The PDK used here is IHP SG13G2 with a modified .lib file: the timing, capacitance and power values were changed, while the .lef, .gds and wire RC files are unchanged. All results below are for the modified .lib, and differ from what the original PDK gives.

File: config.mk
export PLATFORM = ihp-sg13g2
export DESIGN_NAME = neoprof_hp_drain_master_flat
export DESIGN_NICKNAME = d
export VERILOG_FILES = /design/src/rtl/neoprof_pkg.sv /design/src/rtl/neoprof_hp_drain_master_if.sv /design/src/rtl/neoprof_avmm_req.sv /design/src/rtl/neoprof_hp_drain_master.sv /design/src/flat_wrapper.sv
export SDC_FILE = /design/constraint.sdc
export NUM_CORES = 1
export LEC_CHECK = 0
export ABC_AREA = 0
export ABC_CLOCK_PERIOD_IN_PS = 3350
export BUFFER_PORTS_ARGS = -buffer_cell sg13g2_buf_2
export CORE_MARGIN = 20
export CORE_UTILIZATION = 40
export CTS_CLUSTER_DIAMETER = 60
export CTS_CLUSTER_SIZE = 4
export DETAILED_ROUTE_END_ITERATION = 10
export HOLD_SLACK_MARGIN = 0.08
export LIB_FILES = /design/modified/sg13g2_stdcell_typ_1p20V_25C.lib
export PLACE_DENSITY = 0.66
export SETUP_SLACK_MARGIN = 0.05
export SLEW_MARGIN = 10
export SYNTH_ARGS = -nofsm -noshare
export SYNTH_HDL_FRONTEND = slang
export SYNTH_HIERARCHICAL = 1
export SYNTH_SLANG_ARGS = --single-unit
export TNS_END_PERCENT = 100
File: constraint.sdc
create_clock -name clk -period 3.35 [get_ports clk]
set_clock_uncertainty 0.1 [all_clocks]
set_input_delay 0.335 -clock clk [delete_from_list [all_inputs] [get_ports clk]]
set_output_delay 0.335 -clock clk [all_outputs]
set_load 0.01 [all_outputs]
File: src/rtl/neoprof_pkg.sv
// Shared NeoProf definitions: profiler register offsets and the drain master state encoding.
package neoprof_pkg;

  // Register offsets inside the profiler AVMM window (read and write decode separately).
  localparam logic [31:0] REG_RD_NR_HP     = 32'h0000_0200;
  localparam logic [31:0] REG_RD_HP        = 32'h0000_0300;
  localparam logic [31:0] REG_SET_THRESHOLD = 32'h0000_0300;

  typedef enum logic [2:0] {
    ST_IDLE,
    ST_CFG_WR,
    ST_POLL_WAIT,
    ST_RD_NR,
    ST_RD_HP,
    ST_PUSH
  } drain_state_e;

  // Clamp the reported hot-page count to the per-poll burst limit.
  function automatic logic [31:0] cap_count(input logic [31:0] count, input logic [31:0] cap);
    return (count > cap) ? cap : count;
  endfunction

endpackage

File: src/rtl/neoprof_hp_drain_master_if.sv
// Profiler-side AVMM master bus plus the hot-page stream toward the migration engine.
interface neoprof_hp_drain_master_if #(
  parameter int KEY_WIDTH = 32
) ();
  logic [31:0]          avm_address;
  logic                 avm_read;
  logic                 avm_write;
  logic [31:0]          avm_writedata;
  logic [3:0]           avm_byteenable;
  logic [31:0]          avm_readdata;
  logic                 avm_readdatavalid;
  logic                 avm_waitrequest;
  logic [KEY_WIDTH-1:0] hp_data_o;
  logic                 hp_valid_o;
  logic                 hp_ready_i;

  modport master (
    output avm_address, avm_read, avm_write, avm_writedata, avm_byteenable,
    input  avm_readdata, avm_readdatavalid, avm_waitrequest,
    output hp_data_o, hp_valid_o,
    input  hp_ready_i
  );

  modport slave (
    input  avm_address, avm_read, avm_write, avm_writedata, avm_byteenable,
    output avm_readdata, avm_readdatavalid, avm_waitrequest,
    input  hp_data_o, hp_valid_o,
    output hp_ready_i
  );
endinterface

File: src/rtl/neoprof_avmm_req.sv
// Single-outstanding AVMM request/response engine with a stall/response timeout.
// The timer restarts when a request is launched and again when a read is accepted,
// so waitrequest and readdatavalid each get a full TIMEOUT_CYCLES budget.
module neoprof_avmm_req #(
  parameter int TIMEOUT_CYCLES = 256
) (
  input  logic        clk,
  input  logic        reset_n,
  input  logic        cmd_valid,
  input  logic        cmd_write,
  input  logic [31:0] cmd_addr,
  input  logic [31:0] cmd_wdata,
  output logic [31:0] avm_address,
  output logic        avm_read,
  output logic        avm_write,
  output logic [31:0] avm_writedata,
  input  logic [31:0] avm_readdata,
  input  logic        avm_readdatavalid,
  input  logic        avm_waitrequest,
  output logic        rsp_done,
  output logic [31:0] rsp_data,
  output logic        timeout
);

  localparam logic [31:0] TMR_LAST = 32'(TIMEOUT_CYCLES - 1);

  logic        rd_pending;
  logic [31:0] tmr;
  logic        req_active;
  logic        accepted;
  logic        rd_capture;
  logic        waiting;

  // Decode acceptance, response capture and timeout from the current bus state.
  always_comb begin
    req_active = avm_read | avm_write;
    accepted   = req_active & ~avm_waitrequest;
    rd_capture = avm_readdatavalid & ((avm_read & ~avm_waitrequest) | rd_pending);
    rsp_done   = (avm_write & ~avm_waitrequest) | rd_capture;
    rsp_data   = avm_readdata;
    waiting    = (req_active & avm_waitrequest) | (rd_pending & ~avm_readdatavalid);
    timeout    = waiting & (tmr == TMR_LAST);
  end

  // Launch, hold, retire or abandon the single outstanding transaction.
  always_ff @(posedge clk) begin
    if (!reset_n) begin
      avm_address   <= '0;
      avm_writedata <= '0;
      avm_read      <= 1'b0;
      avm_write     <= 1'b0;
      rd_pending    <= 1'b0;
      tmr           <= '0;
    end else if (cmd_valid) begin
      avm_address   <= cmd_addr;
      avm_writedata <= cmd_wdata;
      avm_read      <= ~cmd_write;
      avm_write     <= cmd_write;
      rd_pending    <= 1'b0;
      tmr           <= '0;
    end else if (timeout) begin
      avm_read   <= 1'b0;
      avm_write  <= 1'b0;
      rd_pending <= 1'b0;
      tmr        <= '0;
    end else if (accepted) begin
      avm_read   <= 1'b0;
      avm_write  <= 1'b0;
      rd_pending <= avm_read & ~avm_readdatavalid;
      tmr        <= '0;
    end else if (rd_pending & avm_readdatavalid) begin
      rd_pending <= 1'b0;
    end else if (waiting) begin
      tmr <= tmr + 32'd1;
    end
  end

endmodule

File: src/rtl/neoprof_hp_drain_master.sv
// Drains the NeoProf hot-page FIFO: optional threshold write, periodic count poll,
// one read per reported page, each page forwarded on a valid/ready stream.
module neoprof_hp_drain_master
  import neoprof_pkg::*;
#(
  parameter logic [31:0] BASE_ADDR      = 32'h0,
  parameter int          POLL_INTERVAL  = 1024,
  parameter int          MAX_BURST      = 64,
  parameter int          TIMEOUT_CYCLES = 256,
  parameter int          KEY_WIDTH      = 32
) (
  input  logic        clk,
  input  logic        reset_n,
  input  logic        start_i,
  input  logic        stop_i,
  input  logic        thr_wr_en_i,
  input  logic [31:0] thr_i,
  neoprof_hp_drain_master_if.master bus,
  output logic        busy_o,
  output logic [31:0] drained_cnt_o,
  output logic        timeout_err_o
);

  localparam logic [31:0] POLL_LAST = 32'(POLL_INTERVAL - 1);
  localparam logic [31:0] BURST_CAP = 32'(MAX_BURST);
  localparam logic [31:0] ADDR_NR   = BASE_ADDR + REG_RD_NR_HP;
  localparam logic [31:0] ADDR_HP   = BASE_ADDR + REG_RD_HP;
  localparam logic [31:0] ADDR_THR  = BASE_ADDR + REG_SET_THRESHOLD;

  drain_state_e         state;
  drain_state_e         state_nxt;
  logic [31:0]          poll_cnt;
  logic [31:0]          remaining;
  logic                 stop_pend;
  logic                 hp_defer;
  logic [KEY_WIDTH-1:0] hp_data;
  logic                 hp_valid;
  logic                 push_hs;
  logic                 cmd_valid;
  logic                 cmd_write;
  logic [31:0]          cmd_addr;
  logic [31:0]          cmd_wdata;
  logic                 rsp_done;
  logic [31:0]          rsp_data;
  logic                 req_timeout;

  neoprof_avmm_req #(
    .TIMEOUT_CYCLES(TIMEOUT_CYCLES)
  ) u_req (
    .clk              (clk),
    .reset_n          (reset_n),
    .cmd_valid        (cmd_valid),
    .cmd_write        (cmd_write),
    .cmd_addr         (cmd_addr),
    .cmd_wdata        (cmd_wdata),
    .avm_address      (bus.avm_address),
    .avm_read         (bus.avm_read),
    .avm_write        (bus.avm_write),
    .avm_writedata    (bus.avm_writedata),
    .avm_readdata     (bus.avm_readdata),
    .avm_readdatavalid(bus.avm_readdatavalid),
    .avm_waitrequest  (bus.avm_waitrequest),
    .rsp_done         (rsp_done),
    .rsp_data         (rsp_data),
    .timeout          (req_timeout)
  );

  assign bus.avm_byteenable = 4'hF;
  assign bus.hp_data_o      = hp_data;
  assign bus.hp_valid_o     = hp_valid;
  assign busy_o             = (state != ST_IDLE);
  assign push_hs            = (state == ST_PUSH) & bus.hp_ready_i;

  // Next state and request launch; the RD_HP read following a count poll is
  // launched one cycle late so the bus always sees the previous request drop.
  always_comb begin
    state_nxt = state;
    cmd_valid = 1'b0;
    cmd_write = 1'b0;
    cmd_addr  = ADDR_HP;
    cmd_wdata = 32'h0;
    case (state)
      ST_IDLE: begin
        if (start_i) begin
          if (thr_wr_en_i) begin
            state_nxt = ST_CFG_WR;
            cmd_valid = 1'b1;
            cmd_write = 1'b1;
            cmd_addr  = ADDR_THR;
            cmd_wdata = thr_i;
          end else begin
            state_nxt = ST_POLL_WAIT;
          end
        end
      end
      ST_CFG_WR: begin
        if (req_timeout)   state_nxt = ST_IDLE;
        else if (rsp_done) state_nxt = ST_POLL_WAIT;
      end
      ST_POLL_WAIT: begin
        if (stop_pend) begin
          state_nxt = ST_IDLE;
        end else if (poll_cnt == POLL_LAST) begin
          state_nxt = ST_RD_NR;
          cmd_valid = 1'b1;
          cmd_addr  = ADDR_NR;
        end
      end
      ST_RD_NR: begin
        if (req_timeout) begin
          state_nxt = ST_IDLE;
        end else if (rsp_done) begin
          if (cap_count(rsp_data, BURST_CAP) == 32'h0) state_nxt = ST_POLL_WAIT;
          else                                         state_nxt = ST_RD_HP;
        end
      end
      ST_RD_HP: begin
        cmd_valid = hp_defer;
        if (req_timeout)   state_nxt = ST_IDLE;
        else if (rsp_done) state_nxt = ST_PUSH;
      end
      ST_PUSH: begin
        if (bus.hp_ready_i) begin
          if (stop_pend) begin
            state_nxt = ST_IDLE;
          end else if (remaining == 32'd1) begin
            state_nxt = ST_POLL_WAIT;
          end else begin
            state_nxt = ST_RD_HP;
            cmd_valid = 1'b1;
          end
        end
      end
      default: state_nxt = ST_IDLE;
    endcase
  end

  // State register.
  always_ff @(posedge clk) begin
    if (!reset_n) state <= ST_IDLE;
    else          state <= state_nxt;
  end

  // Poll timer, burst bookkeeping, stream register, stop latch and status flags.
  always_ff @(posedge clk) begin
    if (!reset_n) begin
      poll_cnt      <= '0;
      remaining     <= '0;
      stop_pend     <= 1'b0;
      hp_defer      <= 1'b0;
      hp_data       <= '0;
      hp_valid      <= 1'b0;
      drained_cnt_o <= '0;
      timeout_err_o <= 1'b0;
    end else begin
      poll_cnt <= ((state == ST_POLL_WAIT) && (state_nxt == ST_POLL_WAIT)) ? poll_cnt + 32'd1 : 32'd0;
      hp_defer <= (state == ST_RD_NR) && (state_nxt == ST_RD_HP);
      if (state == ST_IDLE) stop_pend <= 1'b0;
      else if (stop_i)      stop_pend <= 1'b1;
      if ((state == ST_RD_NR) && rsp_done) remaining <= cap_count(rsp_data, BURST_CAP);
      if ((state == ST_RD_HP) && rsp_done) begin
        hp_data  <= rsp_data[KEY_WIDTH-1:0];
        hp_valid <= 1'b1;
      end
      if (push_hs) begin
        hp_valid  <= 1'b0;
        remaining <= remaining - 32'd1;
        if (drained_cnt_o != 32'hFFFF_FFFF) drained_cnt_o <= drained_cnt_o + 32'd1;
      end
      if ((state == ST_IDLE) && start_i) timeout_err_o <= 1'b0;
      else if (req_timeout)              timeout_err_o <= 1'b1;
    end
  end

endmodule

File: src/flat_wrapper.sv
// flat-port wrapper written by rule: the top's interface ports become plain ports
module neoprof_hp_drain_master_flat import neoprof_pkg::*;
#(
  parameter logic [31:0] BASE_ADDR      = 32'h0,
  parameter int          POLL_INTERVAL  = 1024,
  parameter int          MAX_BURST      = 64,
  parameter int          TIMEOUT_CYCLES = 256,
  parameter int          KEY_WIDTH      = 32
)
  (clk, reset_n, start_i, stop_i, thr_wr_en_i, thr_i, busy_o, drained_cnt_o, timeout_err_o, bus_avm_address, bus_avm_read, bus_avm_write, bus_avm_writedata, bus_avm_byteenable, bus_avm_readdata, bus_avm_readdatavalid, bus_avm_waitrequest, bus_hp_data_o, bus_hp_valid_o, bus_hp_ready_i);
  neoprof_hp_drain_master_if #(.KEY_WIDTH(KEY_WIDTH)) bus_i ();
  input  logic clk;
  input  logic reset_n;
  input  logic start_i;
  input  logic stop_i;
  input  logic thr_wr_en_i;
  input  logic [31:0] thr_i;
  output logic busy_o;
  output logic [31:0] drained_cnt_o;
  output logic timeout_err_o;
  output wire logic [$bits(bus_i.avm_address)-1:0] bus_avm_address;
  output wire logic [$bits(bus_i.avm_read)-1:0] bus_avm_read;
  output wire logic [$bits(bus_i.avm_write)-1:0] bus_avm_write;
  output wire logic [$bits(bus_i.avm_writedata)-1:0] bus_avm_writedata;
  output wire logic [$bits(bus_i.avm_byteenable)-1:0] bus_avm_byteenable;
  input wire logic [$bits(bus_i.avm_readdata)-1:0] bus_avm_readdata;
  input wire logic [$bits(bus_i.avm_readdatavalid)-1:0] bus_avm_readdatavalid;
  input wire logic [$bits(bus_i.avm_waitrequest)-1:0] bus_avm_waitrequest;
  output wire logic [$bits(bus_i.hp_data_o)-1:0] bus_hp_data_o;
  output wire logic [$bits(bus_i.hp_valid_o)-1:0] bus_hp_valid_o;
  input wire logic [$bits(bus_i.hp_ready_i)-1:0] bus_hp_ready_i;
  assign bus_avm_address = bus_i.avm_address;
  assign bus_avm_read = bus_i.avm_read;
  assign bus_avm_write = bus_i.avm_write;
  assign bus_avm_writedata = bus_i.avm_writedata;
  assign bus_avm_byteenable = bus_i.avm_byteenable;
  assign bus_i.avm_readdata = bus_avm_readdata;
  assign bus_i.avm_readdatavalid = bus_avm_readdatavalid;
  assign bus_i.avm_waitrequest = bus_avm_waitrequest;
  assign bus_hp_data_o = bus_i.hp_data_o;
  assign bus_hp_valid_o = bus_i.hp_valid_o;
  assign bus_i.hp_ready_i = bus_hp_ready_i;
  neoprof_hp_drain_master #(.BASE_ADDR(BASE_ADDR), .POLL_INTERVAL(POLL_INTERVAL), .MAX_BURST(MAX_BURST), .TIMEOUT_CYCLES(TIMEOUT_CYCLES), .KEY_WIDTH(KEY_WIDTH)) u_core (.clk(clk), .reset_n(reset_n), .start_i(start_i), .stop_i(stop_i), .thr_wr_en_i(thr_wr_en_i), .thr_i(thr_i), .bus(bus_i), .busy_o(busy_o), .drained_cnt_o(drained_cnt_o), .timeout_err_o(timeout_err_o));
endmodule
File: ihp-sg13g2_excerpts/config.mk
# Some lines of ihp-sg13g2/config.mk
# A value set with ?= is a default, which the design's own settings replace.
export DONT_USE_CELLS += \
sg13g2_lgcp_1 \
sg13g2_sighold \
sg13g2_slgcp_1 \
sg13g2_dfrbp_2
export CORE_MARGIN ?= 17.5
export PLACE_DENSITY ?= 0.65
export MIN_ROUTING_LAYER    ?= Metal2
export MAX_ROUTING_LAYER    ?= Metal5
File: ihp-sg13g2_excerpts/tech.lef
# Some lines of ihp-sg13g2/lef/sg13g2_tech.lef
LAYER Metal1
  TYPE ROUTING ;
  DIRECTION HORIZONTAL ;
  PITCH 0.42 ;
  WIDTH 0.16 ;
END Metal1
LAYER Metal2
  TYPE ROUTING ;
  DIRECTION VERTICAL ;
  PITCH 0.48 ;
  WIDTH 0.20 ;
END Metal2
LAYER Metal3
  TYPE ROUTING ;
  DIRECTION HORIZONTAL ;
  PITCH 0.42 ;
  WIDTH 0.20 ;
END Metal3
LAYER Metal4
  TYPE ROUTING ;
  DIRECTION VERTICAL ;
  PITCH 0.48 ;
  WIDTH 0.20 ;
END Metal4
LAYER Metal5
  TYPE ROUTING ;
  DIRECTION HORIZONTAL ;
  PITCH 0.42 ;
  WIDTH 0.20 ;
END Metal5
# Some lines of ihp-sg13g2/lef/sg13g2_stdcell.lef
SITE CoreSite
  CLASS CORE ;
  SIZE 0.48 BY 3.78 ;
END CoreSite
File: ihp-sg13g2_excerpts/setRC.tcl
# Some lines of ihp-sg13g2/setRC.tcl
# Resistance in kohm and capacitance in pF, per um of wire. Final timing uses extracted values instead.
set_layer_rc -layer Metal2 -resistance 2.53519E-03 -capacitance 1.69121E-04
set_layer_rc -layer Metal3 -resistance 1.54329E-03 -capacitance 1.82832E-04
set_layer_rc -layer Metal4 -resistance 6.31424E-04 -capacitance 1.66454E-04
set_layer_rc -layer Metal5 -resistance 6.84051E-04 -capacitance 8.57431E-05
set_wire_rc -signal -resistance 2.07259E-03 -capacitance 1.73072E-04
set_wire_rc -clock -resistance 2.48603E-03 -capacitance 1.44812E-04
File: ihp-sg13g2_excerpts/modified/cells.lib
/* modified .lib: these are not the original PDK's values */
/* Excerpt of the modified library that the flow read. It holds, for a selection of cell families,
   the type with the most total area after synthesis of run 1. It also covers part of the worst
   setup path after layout of run 1. Some of that path's arcs have their delay table, with only the
   index points near the path's slews and loads. Where several tables fit an arc's edges, the
   slowest sets its delay; tables that set no delay on this path are left out. The other tables are
   samples, cut to their first index points. Other cells, attributes and tables are omitted. */
/* /design/modified/sg13g2_stdcell_typ_1p20V_25C.lib (modified) */
library (sg13g2_stdcell_typ_1p20V_25C) {
  delay_model : table_lookup;
  capacitive_load_unit (1,pf);
  leakage_power_unit : "1pW";
  time_unit : "1ns";
  voltage_unit : "1V";
  nom_voltage : 1.2;
  power_lut_template (POWER_7x7ds1) {
    variable_1 : input_transition_time;
    variable_2 : total_output_net_capacitance;
  }
  lu_table_template (TIMING_DELAY_7x7ds1) {
    variable_1 : input_net_transition;
    variable_2 : total_output_net_capacitance;
  }
  power_lut_template (passive_POWER_7x1ds1) {
    variable_1 : input_transition_time;
  }
  cell (sg13g2_a21o_1) {
    area : 12.7008;
    pin (X) {
      direction : "output";
      function : "((A1*A2)+B1)";
      timing () {
        related_pin : "A1";
        timing_sense : positive_unate;
        timing_type : combinational;
        when : "!B1";
        cell_rise (TIMING_DELAY_7x7ds1) {
          index_1 ("0.174, 0.3294");
          index_2 ("0.001, 0.0234, 0.039");
          values ( \
            "0.142067, 0.214006, 0.258032", \
            "0.179515, 0.252822, 0.297045" \
          );
        }
      }
    }
    pin (A1) {
      direction : "input";
      capacitance : 0.00369591;
      rise_capacitance : 0.00368557;
      fall_capacitance : 0.00370626;
    }
    pin (A2) {
      direction : "input";
      capacitance : 0.00381798;
      rise_capacitance : 0.00387789;
      fall_capacitance : 0.00375806;
    }
    pin (B1) {
      direction : "input";
      capacitance : 0.00357902;
      rise_capacitance : 0.00366651;
      fall_capacitance : 0.00349154;
    }
  }
  cell (sg13g2_a21oi_1) {
    area : 9.072;
    cell_leakage_power : 49.2251;
    pin (Y) {
      direction : "output";
      function : "!((A1*A2)+B1)";
    }
    pin (A1) {
      direction : "input";
      capacitance : 0.00409893;
      rise_capacitance : 0.00406085;
      fall_capacitance : 0.00413701;
    }
    pin (A2) {
      direction : "input";
      capacitance : 0.00414731;
      rise_capacitance : 0.00421032;
      fall_capacitance : 0.0040843;
    }
    pin (B1) {
      direction : "input";
      capacitance : 0.00391447;
      rise_capacitance : 0.00401037;
      fall_capacitance : 0.00381859;
    }
  }
  cell (sg13g2_and2_1) {
    area : 9.072;
    cell_leakage_power : 78.4377;
    pin (X) {
      direction : "output";
      function : "(A*B)";
      timing () {
        related_pin : "A";
        timing_sense : positive_unate;
        timing_type : combinational;
        cell_rise (TIMING_DELAY_7x7ds1) {
          index_1 ("0.174, 0.3294");
          index_2 ("0.001, 0.0234, 0.039, 0.0648");
          values ( \
            "0.161475, 0.256763, 0.315965, 0.412887", \
            "0.201779, 0.301005, 0.359876, 0.456299" \
          );
        }
      }
      internal_power () {
        related_pin : "B";
        rise_power (POWER_7x7ds1) {
          index_1 ("0.0186, 0.0966");
          index_2 ("0.001, 0.0234, 0.039");
          values ( \
            "0.00794628, 0.00835555, 0.00835794", \
            "0.00769558, 0.00806195, 0.00815991" \
          );
        }
      }
    }
    pin (A) {
      direction : "input";
      capacitance : 0.00259341;
      rise_capacitance : 0.00259526;
      fall_capacitance : 0.00259155;
    }
    pin (B) {
      direction : "input";
      capacitance : 0.00258684;
      rise_capacitance : 0.00264129;
      fall_capacitance : 0.00253239;
    }
  }
  cell (sg13g2_buf_1) {
    area : 7.2576;
    cell_leakage_power : 67.2934;
    pin (X) {
      direction : "output";
      function : "A";
      timing () {
        related_pin : "A";
        timing_sense : positive_unate;
        timing_type : combinational;
        cell_fall (TIMING_DELAY_7x7ds1) {
          index_1 ("0.174, 0.3294, 0.6408");
          index_2 ("0.039, 0.0648");
          values ( \
            "0.291827, 0.376489", \
            "0.337441, 0.422197", \
            "0.400237, 0.484791" \
          );
        }
      }
    }
    pin (A) {
      direction : "input";
      capacitance : 0.00301031;
      rise_capacitance : 0.00304933;
      fall_capacitance : 0.00297129;
    }
  }
  cell (sg13g2_dfrbpq_1) {
    area : 48.9888;
    cell_leakage_power : 296.099;
    pin (Q) {
      direction : "output";
      function : "IQ";
      timing () {
        related_pin : "CLK";
        timing_sense : non_unate;
        timing_type : rising_edge;
        cell_fall (TIMING_DELAY_7x7ds1) {
          index_1 ("0.0186, 0.0966, 0.174");
          index_2 ("0.001, 0.0234");
          values ( \
            "0.141942, 0.192389", \
            "0.176542, 0.227105", \
            "0.199803, 0.250338" \
          );
        }
      }
    }
    pin (CLK) {
      direction : "input";
      capacitance : 0.00382216;
      rise_capacitance : 0.0040977;
      fall_capacitance : 0.00350069;
      internal_power () {
        rise_power (passive_POWER_7x1ds1) {
          index_1 ("0.0186, 0.0966, 0.174");
          values ( \
            "0.012041, 0.0116199, 0.0116487" \
          );
        }
      }
    }
    pin (D) {
      direction : "input";
      capacitance : 0.00195908;
      rise_capacitance : 0.00194515;
      fall_capacitance : 0.00197301;
    }
    pin (RESET_B) {
      direction : "input";
      capacitance : 0.00701959;
      rise_capacitance : 0.00703329;
      fall_capacitance : 0.00700816;
    }
    ff (IQ,IQN) {
      clear : "RESET_B'";
      clocked_on : "CLK";
      next_state : "D";
    }
  }
  cell (sg13g2_inv_1) {
    area : 5.4432;
    cell_leakage_power : 27.7214;
    pin (Y) {
      direction : "output";
      function : "!(A)";
      timing () {
        related_pin : "A";
        timing_sense : negative_unate;
        timing_type : combinational;
        cell_rise (TIMING_DELAY_7x7ds1) {
          index_1 ("0.0186, 0.0966");
          index_2 ("0.001, 0.0234, 0.039");
          values ( \
            "0.0267341, 0.110366, 0.166578", \
            "0.0517834, 0.165593, 0.224045" \
          );
        }
      }
    }
    pin (A) {
      direction : "input";
      capacitance : 0.00338359;
      rise_capacitance : 0.00344466;
      fall_capacitance : 0.00332254;
    }
  }
  cell (sg13g2_mux2_1) {
    area : 18.144;
    cell_leakage_power : 172.437;
    pin (X) {
      direction : "output";
      function : "(!S*A0)+(S*A1)";
      timing () {
        related_pin : "S";
        timing_sense : negative_unate;
        timing_type : combinational;
        when : "(A0 * !A1)";
        cell_rise (TIMING_DELAY_7x7ds1) {
          index_1 ("0.174, 0.3294");
          index_2 ("0.001, 0.0234, 0.039");
          values ( \
            "0.181443, 0.255616, 0.302287", \
            "0.212896, 0.287137, 0.333874" \
          );
        }
      }
      internal_power () {
        related_pin : "S";
        rise_power (POWER_7x7ds1) {
          index_1 ("0.0186, 0.0966, 0.174");
          index_2 ("0.001, 0.0234");
          values ( \
            "0.00753372, 0.00784962", \
            "0.00745791, 0.00775779", \
            "0.00743201, 0.00767313" \
          );
        }
      }
    }
    pin (A0) {
      direction : "input";
      capacitance : 0.0030308;
      rise_capacitance : 0.00307708;
      fall_capacitance : 0.00298451;
    }
    pin (A1) {
      direction : "input";
      capacitance : 0.00314422;
      rise_capacitance : 0.00319032;
      fall_capacitance : 0.00309813;
    }
    pin (S) {
      direction : "input";
      capacitance : 0.00550484;
      rise_capacitance : 0.00555528;
      fall_capacitance : 0.00545439;
    }
  }
  cell (sg13g2_nand2_1) {
    area : 7.2576;
    cell_leakage_power : 31.6858;
    pin (Y) {
      direction : "output";
      function : "!(A*B)";
    }
    pin (A) {
      direction : "input";
      capacitance : 0.00386715;
      rise_capacitance : 0.00392304;
      fall_capacitance : 0.00381125;
    }
    pin (B) {
      direction : "input";
      capacitance : 0.00399068;
      rise_capacitance : 0.00414868;
      fall_capacitance : 0.00383267;
    }
  }
  cell (sg13g2_nand3_1) {
    area : 9.072;
    pin (Y) {
      direction : "output";
      function : "!(A*B*C)";
      timing () {
        related_pin : "A";
        timing_sense : negative_unate;
        timing_type : combinational;
        cell_fall (TIMING_DELAY_7x7ds1) {
          index_1 ("0.0186, 0.0966");
          index_2 ("0.0234, 0.039, 0.0648");
          values ( \
            "0.147799, 0.224111, 0.350069", \
            "0.178006, 0.254753, 0.381011" \
          );
        }
      }
    }
    pin (A) {
      direction : "input";
      capacitance : 0.00385889;
      rise_capacitance : 0.00390709;
      fall_capacitance : 0.00381069;
    }
    pin (B) {
      direction : "input";
      capacitance : 0.00403272;
      rise_capacitance : 0.00417398;
      fall_capacitance : 0.00389145;
    }
    pin (C) {
      direction : "input";
      capacitance : 0.00399209;
      rise_capacitance : 0.00415434;
      fall_capacitance : 0.00382984;
    }
  }
  cell (sg13g2_nor2_1) {
    area : 7.2576;
    cell_leakage_power : 59.7049;
    pin (Y) {
      direction : "output";
      function : "!(A+B)";
    }
    pin (A) {
      direction : "input";
      capacitance : 0.00450021;
      rise_capacitance : 0.00445803;
      fall_capacitance : 0.00454239;
    }
    pin (B) {
      direction : "input";
      capacitance : 0.00432021;
      rise_capacitance : 0.0044293;
      fall_capacitance : 0.0042111;
    }
  }
  cell (sg13g2_nor4_1) {
    area : 10.8864;
    pin (Y) {
      direction : "output";
      function : "!(A+B+C+D)";
      timing () {
        related_pin : "C";
        timing_sense : negative_unate;
        timing_type : combinational;
        cell_rise (TIMING_DELAY_7x7ds1) {
          index_1 ("0.0966, 0.174, 0.3294");
          index_2 ("0.001, 0.0234, 0.039");
          values ( \
            "0.111841, 0.359156, 0.528387", \
            "0.127463, 0.381679, 0.551041", \
            "0.150202, 0.427104, 0.598147" \
          );
        }
      }
    }
    pin (A) {
      direction : "input";
      capacitance : 0.00442039;
      rise_capacitance : 0.00436955;
      fall_capacitance : 0.00447121;
    }
    pin (B) {
      direction : "input";
      capacitance : 0.00444444;
      rise_capacitance : 0.00443093;
      fall_capacitance : 0.00445794;
    }
    pin (C) {
      direction : "input";
      capacitance : 0.00439905;
      rise_capacitance : 0.00441953;
      fall_capacitance : 0.00437855;
    }
    pin (D) {
      direction : "input";
      capacitance : 0.00419223;
      rise_capacitance : 0.0043282;
      fall_capacitance : 0.00405628;
    }
  }
  cell (sg13g2_o21ai_1) {
    area : 9.072;
    cell_leakage_power : 60.7872;
    pin (Y) {
      direction : "output";
      function : "!((A1+A2)*B1)";
      timing () {
        related_pin : "A1";
        timing_sense : negative_unate;
        timing_type : combinational;
        cell_rise (TIMING_DELAY_7x7ds1) {
          index_1 ("0.0186, 0.0966");
          index_2 ("0.001, 0.0234");
          values ( \
            "0.0775361, 0.259407", \
            "0.110604, 0.296997" \
          );
        }
      }
    }
    pin (A1) {
      direction : "input";
      capacitance : 0.00509104;
      rise_capacitance : 0.00523091;
      fall_capacitance : 0.00495117;
    }
    pin (A2) {
      direction : "input";
      capacitance : 0.00504431;
      rise_capacitance : 0.00532659;
      fall_capacitance : 0.00476203;
    }
    pin (B1) {
      direction : "input";
      capacitance : 0.00484654;
      rise_capacitance : 0.00498243;
      fall_capacitance : 0.00471066;
    }
  }
  cell (sg13g2_or3_1) {
    area : 12.7008;
    cell_leakage_power : 69.4961;
    pin (X) {
      direction : "output";
      function : "(A+B+C)";
    }
    pin (A) {
      direction : "input";
      capacitance : 0.00324279;
      rise_capacitance : 0.00325601;
      fall_capacitance : 0.00322958;
    }
    pin (B) {
      direction : "input";
      capacitance : 0.00315954;
      rise_capacitance : 0.00320547;
      fall_capacitance : 0.0031136;
    }
    pin (C) {
      direction : "input";
      capacitance : 0.00300385;
      rise_capacitance : 0.00312424;
      fall_capacitance : 0.00288347;
    }
  }
  cell (sg13g2_or4_1) {
    area : 14.5152;
    pin (X) {
      direction : "output";
      function : "(A+B+C+D)";
      timing () {
        related_pin : "A";
        timing_sense : positive_unate;
        timing_type : combinational;
        cell_fall (TIMING_DELAY_7x7ds1) {
          index_1 ("0.0186, 0.0966, 0.174");
          index_2 ("0.001, 0.0234, 0.039");
          values ( \
            "0.22918, 0.336149, 0.386657", \
            "0.261387, 0.368331, 0.419723", \
            "0.284621, 0.392334, 0.443293" \
          );
        }
      }
    }
    pin (A) {
      direction : "input";
      capacitance : 0.00323481;
      rise_capacitance : 0.00325127;
      fall_capacitance : 0.00321835;
    }
    pin (B) {
      direction : "input";
      capacitance : 0.00312144;
      rise_capacitance : 0.00316531;
      fall_capacitance : 0.00307757;
    }
    pin (C) {
      direction : "input";
      capacitance : 0.00308049;
      rise_capacitance : 0.00314421;
      fall_capacitance : 0.00301677;
    }
    pin (D) {
      direction : "input";
      capacitance : 0.00297786;
      rise_capacitance : 0.00310821;
      fall_capacitance : 0.00284751;
    }
  }
  cell (sg13g2_tiehi) {
    area : 7.2576;
    cell_leakage_power : 27.2911;
    pin (L_HI) {
      direction : "output";
      function : "1";
    }
  }
  cell (sg13g2_xnor2_1) {
    area : 14.5152;
    cell_leakage_power : 138.285;
    pin (Y) {
      direction : "output";
      function : "!(A^B)";
      timing () {
        related_pin : "A";
        timing_sense : non_unate;
        timing_type : combinational;
        cell_rise (TIMING_DELAY_7x7ds1) {
          index_1 ("0.0186, 0.0966");
          index_2 ("0.001, 0.0234");
          values ( \
            "0.0679951, 0.233019", \
            "0.102422, 0.273229" \
          );
        }
      }
    }
    pin (A) {
      direction : "input";
      capacitance : 0.00680237;
      rise_capacitance : 0.00684253;
      fall_capacitance : 0.00676221;
    }
    pin (B) {
      direction : "input";
      capacitance : 0.00615686;
      rise_capacitance : 0.00618263;
      fall_capacitance : 0.00613108;
    }
  }
}
Results with the modified .lib:
**Cells and area after synthesis of run 1, for the excerpt's cell types**

Cells by type:

| cell | count | area of all instances (µm²) |
|---|---|---|
| dfrbpq_1 | 234 | 11463.4 |
| mux2_1 | 81 | 1469.7 |
| and2_1 | 119 | 1079.6 |
| nor2_1 | 108 | 783.8 |
| a21oi_1 | 81 | 734.8 |
| buf_1 | 79 | 573.4 |
| nand2_1 | 78 | 566.1 |
| nand3_1 | 61 | 553.4 |
| xnor2_1 | 31 | 450.0 |
| nor4_1 | 38 | 413.7 |
| o21ai_1 | 41 | 372.0 |
| or3_1 | 23 | 292.1 |
| inv_1 | 32 | 174.2 |
| or4_1 | 5 | 72.6 |
| a21o_1 | 5 | 63.5 |
| tiehi | 2 | 14.5 |
| types not in the excerpt (19) | 269 | 3166.1 |
| all cells | 1287 | 22242.7 |

**Cell delays on the worst setup path of the routed design of run 1**

With extracted wires. A load is pins plus wire; the timer also models wire resistance, so a delay can differ from the table's value at that load.

- Path type: flip-flop to flip-flop
- Clock arrival at the launching flip-flop: 0.6855 ns

Arc by arc:

| cell | arc | edge in and out | input wire delay (ns) | slew at the input (ns) | fanout | load capacitance (pF) | cell delay (ns) | arrival at the output (ns) |
|---|---|---|---|---|---|---|---|---|
| dfrbpq_1 | CLK -> Q | rise -> fall | 0.0000 | 0.0322 | 4 | 0.0201 | 0.1909 | 0.8764 |
| or4_1 | A -> X | fall -> fall | 0.0003 | 0.0640 | 3 | 0.0148 | 0.3140 | 1.1907 |
| nor4_1 | C -> Y | fall -> rise | 0.0001 | 0.0987 | 3 | 0.0146 | 0.2628 | 1.4536 |
| and2_1 | A -> X | rise -> rise | 0.0002 | 0.2708 | 6 | 0.0336 | 0.3224 | 1.7762 |
| a21o_1 | A1 -> X | rise -> rise | 0.0006 | 0.1956 | 1 | 0.0071 | 0.1669 | 1.9436 |
| nand3_1 | A -> Y | rise -> fall | 0.0001 | 0.0464 | 5 | 0.0366 | 0.2222 | 2.1659 |
| buf_1 | A -> X | fall -> fall | 0.0008 | 0.2594 | 8 | 0.0462 | 0.3402 | 2.5068 |
| buf_1 | A -> X | fall -> fall | 0.0006 | 0.2188 | 8 | 0.0572 | 0.3637 | 2.8711 |
| mux2_1 | S -> X | fall -> rise | 0.0008 | 0.2672 | 1 | 0.0064 | 0.2181 | 3.0900 |
| and2_1 | B -> X | rise -> rise | 0.0001 | 0.0490 | 1 | 0.0044 | 0.1260 | 3.2160 |

- Arrival: 3.2161 ns
- Required time: 3.8313 ns
- Path slack: 0.6152 ns

Results with the modified .lib:
==> flow_summary.yaml, run 1 <==
synthesis:
  synth_compound_area_frac: 0.0549
  synthTopCellsByArea: "dfrbpq_1 (52%), mux2_1 (6.6%), and2_1 (4.9%)"
  synthCells: 1287
  synth_warnings: 5
  yosysTopAreaCell: "dfrbpq_1"
  muxShareOfSynthArea: 0.0661
  synth_flop_cell: "dfrbpq_1"
  synth.top_cell.area_share: 0.515
  yosys-top-cells-count: "dfrbpq_1 (234), and2_1 (119), nor2_1 (108)"
  yosys.cell_count.top_type: "dfrbpq_1"
  avgSynthCellArea_um2: 17.3
  synth-xor-area-share: 0.0405
  synth_comb_area_leader: "simple AND/OR/NAND/NOR gates"
  synth-simple-area-share: 0.260
  ys_ff_latch: 234
  synthDistinctLibCells: 35
  synth_area_um2: 22200
  yosysSeqAreaShare: 0.515
min_path:
  hold_path.class: "reg2reg"
worst_setup_path:
  cp_max_fo: 8
  critPathLaunchType: "register"
  arrival_ps: 3220
  max_stage_delay_ps: 360
  cp-end-kind: "register"
  cp_top_family: "simple AND/OR/NAND/NOR gates"
  path_buf_inv: 2
  worstSetupPathType: "reg2reg"
  cp.required_ps: 3830
  cp_slowest_cell: "buf_1"
  cp_cell_sequence: "or4_1, nor4_1, and2_1, a21o_1, nand3_1, buf_1, buf_1, mux2_1, and2_1"
die:
  pin_count: 209
  fp.dieW_um: 276
  core_area_um2: 54200
  num_rows: 61
  initial_core_util: 0.410
  nWellTaps: 0
  die-area_um2: 76100
  die_h_um: 276
clock_network:
  cts_sinks: 234
  cts_buffer_depth: 3
  cts.clk_slew.worst_paths_ps: 30
  cts_resized: 0
  cts_tree: "built"
  cts-hold-fix-buffers: 75
  numCtsBuffers: 76
  htreeDepth: 4
  clock_latency_ps: 700
  cts_setup_buffers: 0
  cts_root_buf: "buf_8"
place:
  place_congestion: 0.561
  portBuffers: 204
  hpwl_mm: 32.7
finish:
  fin_nets: 1954
  drive_gt1_frac: 0.158
  syn_to_final_growth_pct: 36.7
  seqCellArea_um2: 11500
  multi_input_area_um2: 9370
  fillCellCount: 2850
  diodes: 0
  utilization: 0.561
job:
  maxCapViolCount: 0
timing:
  tns_ps: 0
  hold_violations: 0
  rsz0062_at_grt: "false"
  slew_headroom: 0.756
  worstMarginPinSlew_ps: 611
  fin_crit_sh: 0.816
  drv_fanout: 1
  fmax_mhz: 366
  timing.final.crit_period_ps: 2730
  slew_violations: 0
  finalSetupViolations: 0
pwr:
  power.share.sequential: 0.416
  p_leak_nw: 856
  p_clk_frac: 0.549
  switching_share: 0.170
  power.density_nw_per_um2: 331
  p_int_mw: 8.35
  ir_worst_vdd_uv: 5160
  pwr-share-comb: 0.035
  p_switching_mw: 1.71
drt:
  routedWlPerCell_um: 24.1
  wl_mm: 45.6
  drc: 0
  drt-pass1-iter-count: 4
  drt_iter0_markers: 465
  routed-via-count: 10300
  drtAntennaViolNets: 0
  routed_via_density: 5.44
global_route:
  grt_usage: 0.0779
  grt_pass1_vias: 10600
  grt-ovfl-total: 0
  grt_pass1_wl_mm: 71.6
  antenna_found_initial: 0
  grt_max_degree: 17
status:
  outcome: "complete, but fails checks"
  violations: "max-fanout violations"
metal layers:
layer	track usage	vias to the layer above	wire length [um]
Metal5	0	-	0
Metal3	0.123	158	20000
Metal2	0.195	4602	24500
Metal1	-	5500	-
Metal4	0.00135	0	1080
layout by cell type (no fill, tap or decap), types with 23 or more instances in the layout:
| cell type | instances |
|---|---|
| o21ai_1 | 41 |
| nand2b_1 | 40 |
| buf_16 | 80 |
| or3_1 | 23 |
| buf_1 | 91 |
| nand4_1 | 46 |
| inv_1 | 32 |
| nor4_1 | 38 |
| dlygate4sd3_1 | 75 |
| nand2_1 | 78 |
| dfrbpq_1 | 234 |
| mux2_1 | 81 |
| xor2_1 | 31 |
| buf_2 | 210 |
| nand3_1 | 61 |
| nor2_1 | 108 |
| xnor2_1 | 31 |
| and2_1 | 119 |
| a21oi_1 | 81 |
| tiehi | 239 |
| nor3_1 | 38 |
| tielo | 30 |
state kept, by name (all words and copies together), names as in the netlist, 3 cells and up:
| signal | flops |
|---|---|
| u_core/bus.hp_data_o | 32 |
| u_core/drained_cnt_o | 32 |
| u_core/poll_cnt | 32 |
| u_core/remaining | 32 |
| u_core/state | 3 |
| u_core/u_req/avm_address | 32 |
| u_core/u_req/avm_writedata | 32 |
| u_core/u_req/tmr | 32 |
power by group through the flow:
stage / Clock [mW] / Combinational (mW) / Sequential, mW
after global routing: 5.69 / 0.383 / 4.18
after global placement: 0 / 0.278 / 4.22
after detailed placement: 0 / 0.280 / 4.22
final: 5.52 / 0.351 / 4.18
after floorplan: 0 / 0.214 / 4.22
after CTS: 5.57 / 0.344 / 4.18
area by class of cell:
cell class | instances | share of cell area
clock buffer | 83 | 0.121
inverter | 32 | 0.00573
multi-input combinational | 895 | 0.308
sequential | 234 | 0.377
tie | 269 | 0.0642
timing repair buffer | 374 | 0.124
stage by stage:
stage / worst slack (ps) / cells / hold WS, ps / instance area, um^2 / power, mW
final: 615 / 1887 / 189 / 30400 / 10.1
after global routing: 389 / 1887 / 211 / 30400 / 10.3
after CTS: 606 / 1887 / 193 / 30400 / 10.1
after detailed placement: 617 / 1729 / 184 / 25500 / 4.50
after global placement: 646 / 1729 / 182 / 25500 / 4.50
after floorplan: 911 / 1553 / 176 / 24200 / 4.44
worst register-to-register path, stage by stage, from the launching register on:
cell and delay [ps]:
dfrbpq_1 190, or4_1 310, nor4_1 260, and2_1 320
a21o_1 170, nand3_1 220, buf_1 340, buf_1 360
mux2_1 220, and2_1 130
final timing paths:
path	cells past startpoint	startpoint	to	slack (ps)
setup / recovery	9	u_core/remaining[8]	u_core/u_req/avm_writedata[16]	620
hold / removal	2	u_core/bus.hp_data_o[10]	u_core/bus.hp_data_o[10]	190
setup reg to reg	9	u_core/remaining[8]	u_core/u_req/avm_writedata[16]	620
hold reg to reg	2	u_core/bus.hp_data_o[10]	u_core/bus.hp_data_o[10]	190
logic make-up (layout without fill, tap and decap cells):
| kind of cell | Yosys count | count (layout) |
|---|---|---|
| muxes | 81 | 81 |
| and+or+nand+nor | 621 | 621 |
| xor gates and xnor gates | 62 | 62 |
| DFF | 234 | 234 |
| AOI/OAI and AO/OA | 131 | 131 |
| other | 3 | 269 |
| buffers and inverters | 155 | 489 |
Power figures use the tool's default switching activity.
==> run 2: changes to the inputs <==
--- a/config.mk
+++ b/config.mk
@@ -5,8 +5,8 @@
 export SDC_FILE = /design/constraint.sdc
 export NUM_CORES = 1
 export LEC_CHECK = 0
-export ABC_AREA = 0
-export ABC_CLOCK_PERIOD_IN_PS = 3350
+export ABC_AREA = 1
+export ABC_CLOCK_PERIOD_IN_PS = 2300
 export BUFFER_PORTS_ARGS = -buffer_cell sg13g2_buf_2
 export CORE_MARGIN = 20
 export CORE_UTILIZATION = 40
@@ -15,7 +15,7 @@
 export DETAILED_ROUTE_END_ITERATION = 10
 export HOLD_SLACK_MARGIN = 0.08
 export LIB_FILES = /design/modified/sg13g2_stdcell_typ_1p20V_25C.lib
-export PLACE_DENSITY = 0.66
+export PLACE_DENSITY = 0.69
 export SETUP_SLACK_MARGIN = 0.05
 export SLEW_MARGIN = 10
 export SYNTH_ARGS = -nofsm -noshare
==> constraint.sdc (replaced) <==
create_clock -name clk -period 2.3 [get_ports clk]
set_clock_uncertainty 0.1 [all_clocks]
set_input_delay 0.23 -clock clk [delete_from_list [all_inputs] [get_ports clk]]
set_output_delay 0.23 -clock clk [all_outputs]
set_load 0.01 [all_outputs]
Results with the modified .lib:
==> run 2 against run 1 <==
  * The run ends with max-fanout violations, negative setup slack unresolved
  * Routed wire length grew 4.0%
  * Synthesized cell count grew 12%
  * Design area is 6.5% higher
  * Synthesized area fell by 4.5%
  * Combinational power is 120% higher
  * Critical endpoint is now u_core/drained_cnt_o[19]
  * Largest cell class unchanged
  * Highest routed layer unchanged
==> flow_summary.yaml, run 2 <==
worst_setup_path:
  worstSetupPathType: "reg2reg"
  cp-end-kind: "register"
  r2r_start: "u_core/drained_cnt_o[0]"
  ff2ff_setup_slack_ps: -280
  cp.required_ps: 2770
  arrival_ps: 3050
  critPathLaunchType: "register"
  reg2reg_depth: 18
  timing.rr.end: "u_core/drained_cnt_o[19]"
  cp_max_fo: 8
finish:
  diodes: 0
  fin_cells: 2263
  drive_gt1_frac: 0.219
  utilization: 0.621
  final_common_cell: "inv_1"
  fin_nets: 2318
  syn_to_final_growth_pct: 52.5
  postLayoutCellArea_um2: 32400
  layout_common_cells: "inv_1 (243), tiehi (239), buf_2 (231)"
timing:
  drv_fanout: 1
  slew_headroom: 0.840
  hold_violations: 0
  fin_crit_sh: 1.12
  worstMarginPinSlew_ps: 402
  setup_ws_ps: -283
  holdWs_ps: 183
  timing.final.crit_period_ps: 2580
  rsz0062_at_grt: "true"
  fmax_mhz: 387
  slew_violations: 0
  finalSetupViolations: 39
die:
  num_rows: 60
  nWellTaps: 0
  core_area_um2: 52100
  pin_count: 209
  die_h_um: 270
  fp.dieW_um: 270
  initial_core_util: 0.407
  die-area_um2: 73100
min_path:
  hold_path.class: "reg2reg"
  hp-start: "u_core/u_req/avm_address[30]"
  hold-path-cell-count: 2
  min_to: "u_core/u_req/avm_address[30]"
synthesis:
  synth-xor-area-share: 0.0109
  muxShareOfSynthArea: 0
  synth.top_cell.area_share: 0.540
  ys_ff_latch: 234
  avgSynthCellArea_um2: 14.8
  synthDistinctLibCells: 34
  synth_compound_area_frac: 0.120
  synthCells: 1438
  synth_area_um2: 21200
  synthTopCellsByArea: "dfrbpq_1 (54%), inv_1 (6.8%), a21oi_1 (5.4%)"
  yosys.cell_count.top_type: "inv_1"
  synth-simple-area-share: 0.225
  synth_flop_cell: "dfrbpq_1"
  yosysSeqAreaShare: 0.540
  synth_warnings: 5
  yosys-top-cells-count: "inv_1 (266), dfrbpq_1 (234), nand2_1 (156)"
  yosysTopAreaCell: "dfrbpq_1"
  synth_comb_area_leader: "simple AND/OR/NAND/NOR gates"
drt:
  drc: 0
  wl_mm: 47.4
  routed-via-count: 11500
  drt_iter0_markers: 499
  drt-pass1-iter-count: 4
  wl_metal4_mm: 1.97
  drtAntennaViolNets: 0
  routed_via_density: 5.09
  dr_wl_metal3_mm: 18.6
  routedWlPerCell_um: 20.9
  top_layer: "Metal4"
  metal2_length_mm: 26.9
place:
  placed_area_um2: 26100
  portBuffers: 204
  place_congestion: 0.536
  hpwl_mm: 33.6
  placedCellCount: 2007
clock_network:
  cts_sinks: 234
  cts_tree: "built"
  cts_buffer_depth: 3
  cts_root_buf: "buf_8"
  cts.clk_slew.worst_paths_ps: 30
  numCtsBuffers: 77
  htreeDepth: 4
  clock_latency_ps: 690
global_route:
  grt_pass1_vias: 11300
  grt-ovfl-total: 0
  grt_pass1_wl_mm: 72.3
  grt_usage: 0.0819
  grt_max_degree: 17
  antenna_found_initial: 0
pwr:
  power.density_nw_per_um2: 467
  p_leak_nw: 756
  ir_worst_vdd_uv: 13200
status:
  violations: "max-fanout violations, negative setup slack"
  outcome: "complete, but fails checks"
job:
  maxCapViolCount: 0
## run 2: changes by cell type in the layout (fill, tap and decap cells not counted), sizes merged, moves of 21 or more
cell	delta
buf	+194
nor2b	+21
nand2b	-21
nor3	+54
a21oi	+45
xor2	-24
or3	-23
mux2	-81
xnor2	-22
and2	-118
inv	+238
nand2	+84
o21ai	+85
## run 2: final cells by class
type,instances,area (um^2)
fillers,2570,19800
clock inverters,2,14.5
repair buffers,558,5730
clock buffers,94,3750
flip-flops and latches,234,11500
tie cells,269,1950
multi-input cells,838,7930
inverters,268,1530
## run 2: what timing repair did
item	in CTS	in global routing
pin swaps	10	28
endpoints found under the setup margin	123	192
gates resized for setup	31	119
endpoints found under the hold margin	100	0
setup buffers	61	60
hold buffers	76	0
## run 2: worst max path at each step
stage	start	end	slack, ps	cells past startpoint
after floorplan	u_core/drained_cnt_o[1]	u_core/drained_cnt_o[22]	-330	18
after detailed placement	bus_avm_waitrequest	u_core/bus.hp_data_o[3]	-390	13
after global placement	u_core/drained_cnt_o[2]	u_core/drained_cnt_o[22]	-100	18
after global routing	u_core/drained_cnt_o[0]	u_core/drained_cnt_o[20]	-480	18
final	u_core/drained_cnt_o[0]	u_core/drained_cnt_o[19]	-280	18
after CTS	u_core/drained_cnt_o[2]	u_core/drained_cnt_o[2]	-220	18
## run 2: power by group
part	switching, mW	internal (mW)
Sequential	0.0552	6.16
Clock	2.22	5.92
Combinational	0.441	0.340
Total	2.71	12.4
## run 2: layer usage
layer / vias up / track usage
Metal3: 277 / 0.119
Metal2: 5037 / 0.218
Metal4: 0 / 0.00207
Metal1: 6202 / -
Metal5: - / 0
## run 2: metrics by stage
| stage | setup TNS, ps | power [mW] | worst slack, ps |
|---|---|---|---|
| after floorplan | -10840 | 6.60 | -331 |
| after global placement | -1490 | 6.87 | -104 |
| after detailed placement | -11330 | 6.88 | -388 |
| after CTS | -5690 | 15.1 | -223 |
| after global routing | -16920 | 15.5 | -482 |
| final | -8090 | 15.1 | -283 |
## run 2: logic make-up after synthesis
logic type | count (synthesis)
buffers and inverters | 363
flip-flops | 234
other | 3
XOR/XNOR | 16
AND/OR/NAND/NOR | 549
AO/OA/AOI/OAI | 273
## run 2: worst max-delay path, cell delays in order (launching register included)
cell and delay, ps:
dfrbpq_2 170, nand3_1 110, nor2b_2 80, nand4_1 160, nor2b_2 80, nand4_1 150
nor2b_2 90, nand4_1 150, nor2b_2 80, nand4_1 140, nor2b_2 80, nand4_1 150
nor3_2 130, nand4_1 180, buf_8 210, nand2_2 90, buf_8 190, nand2_1 50
a21oi_1 60
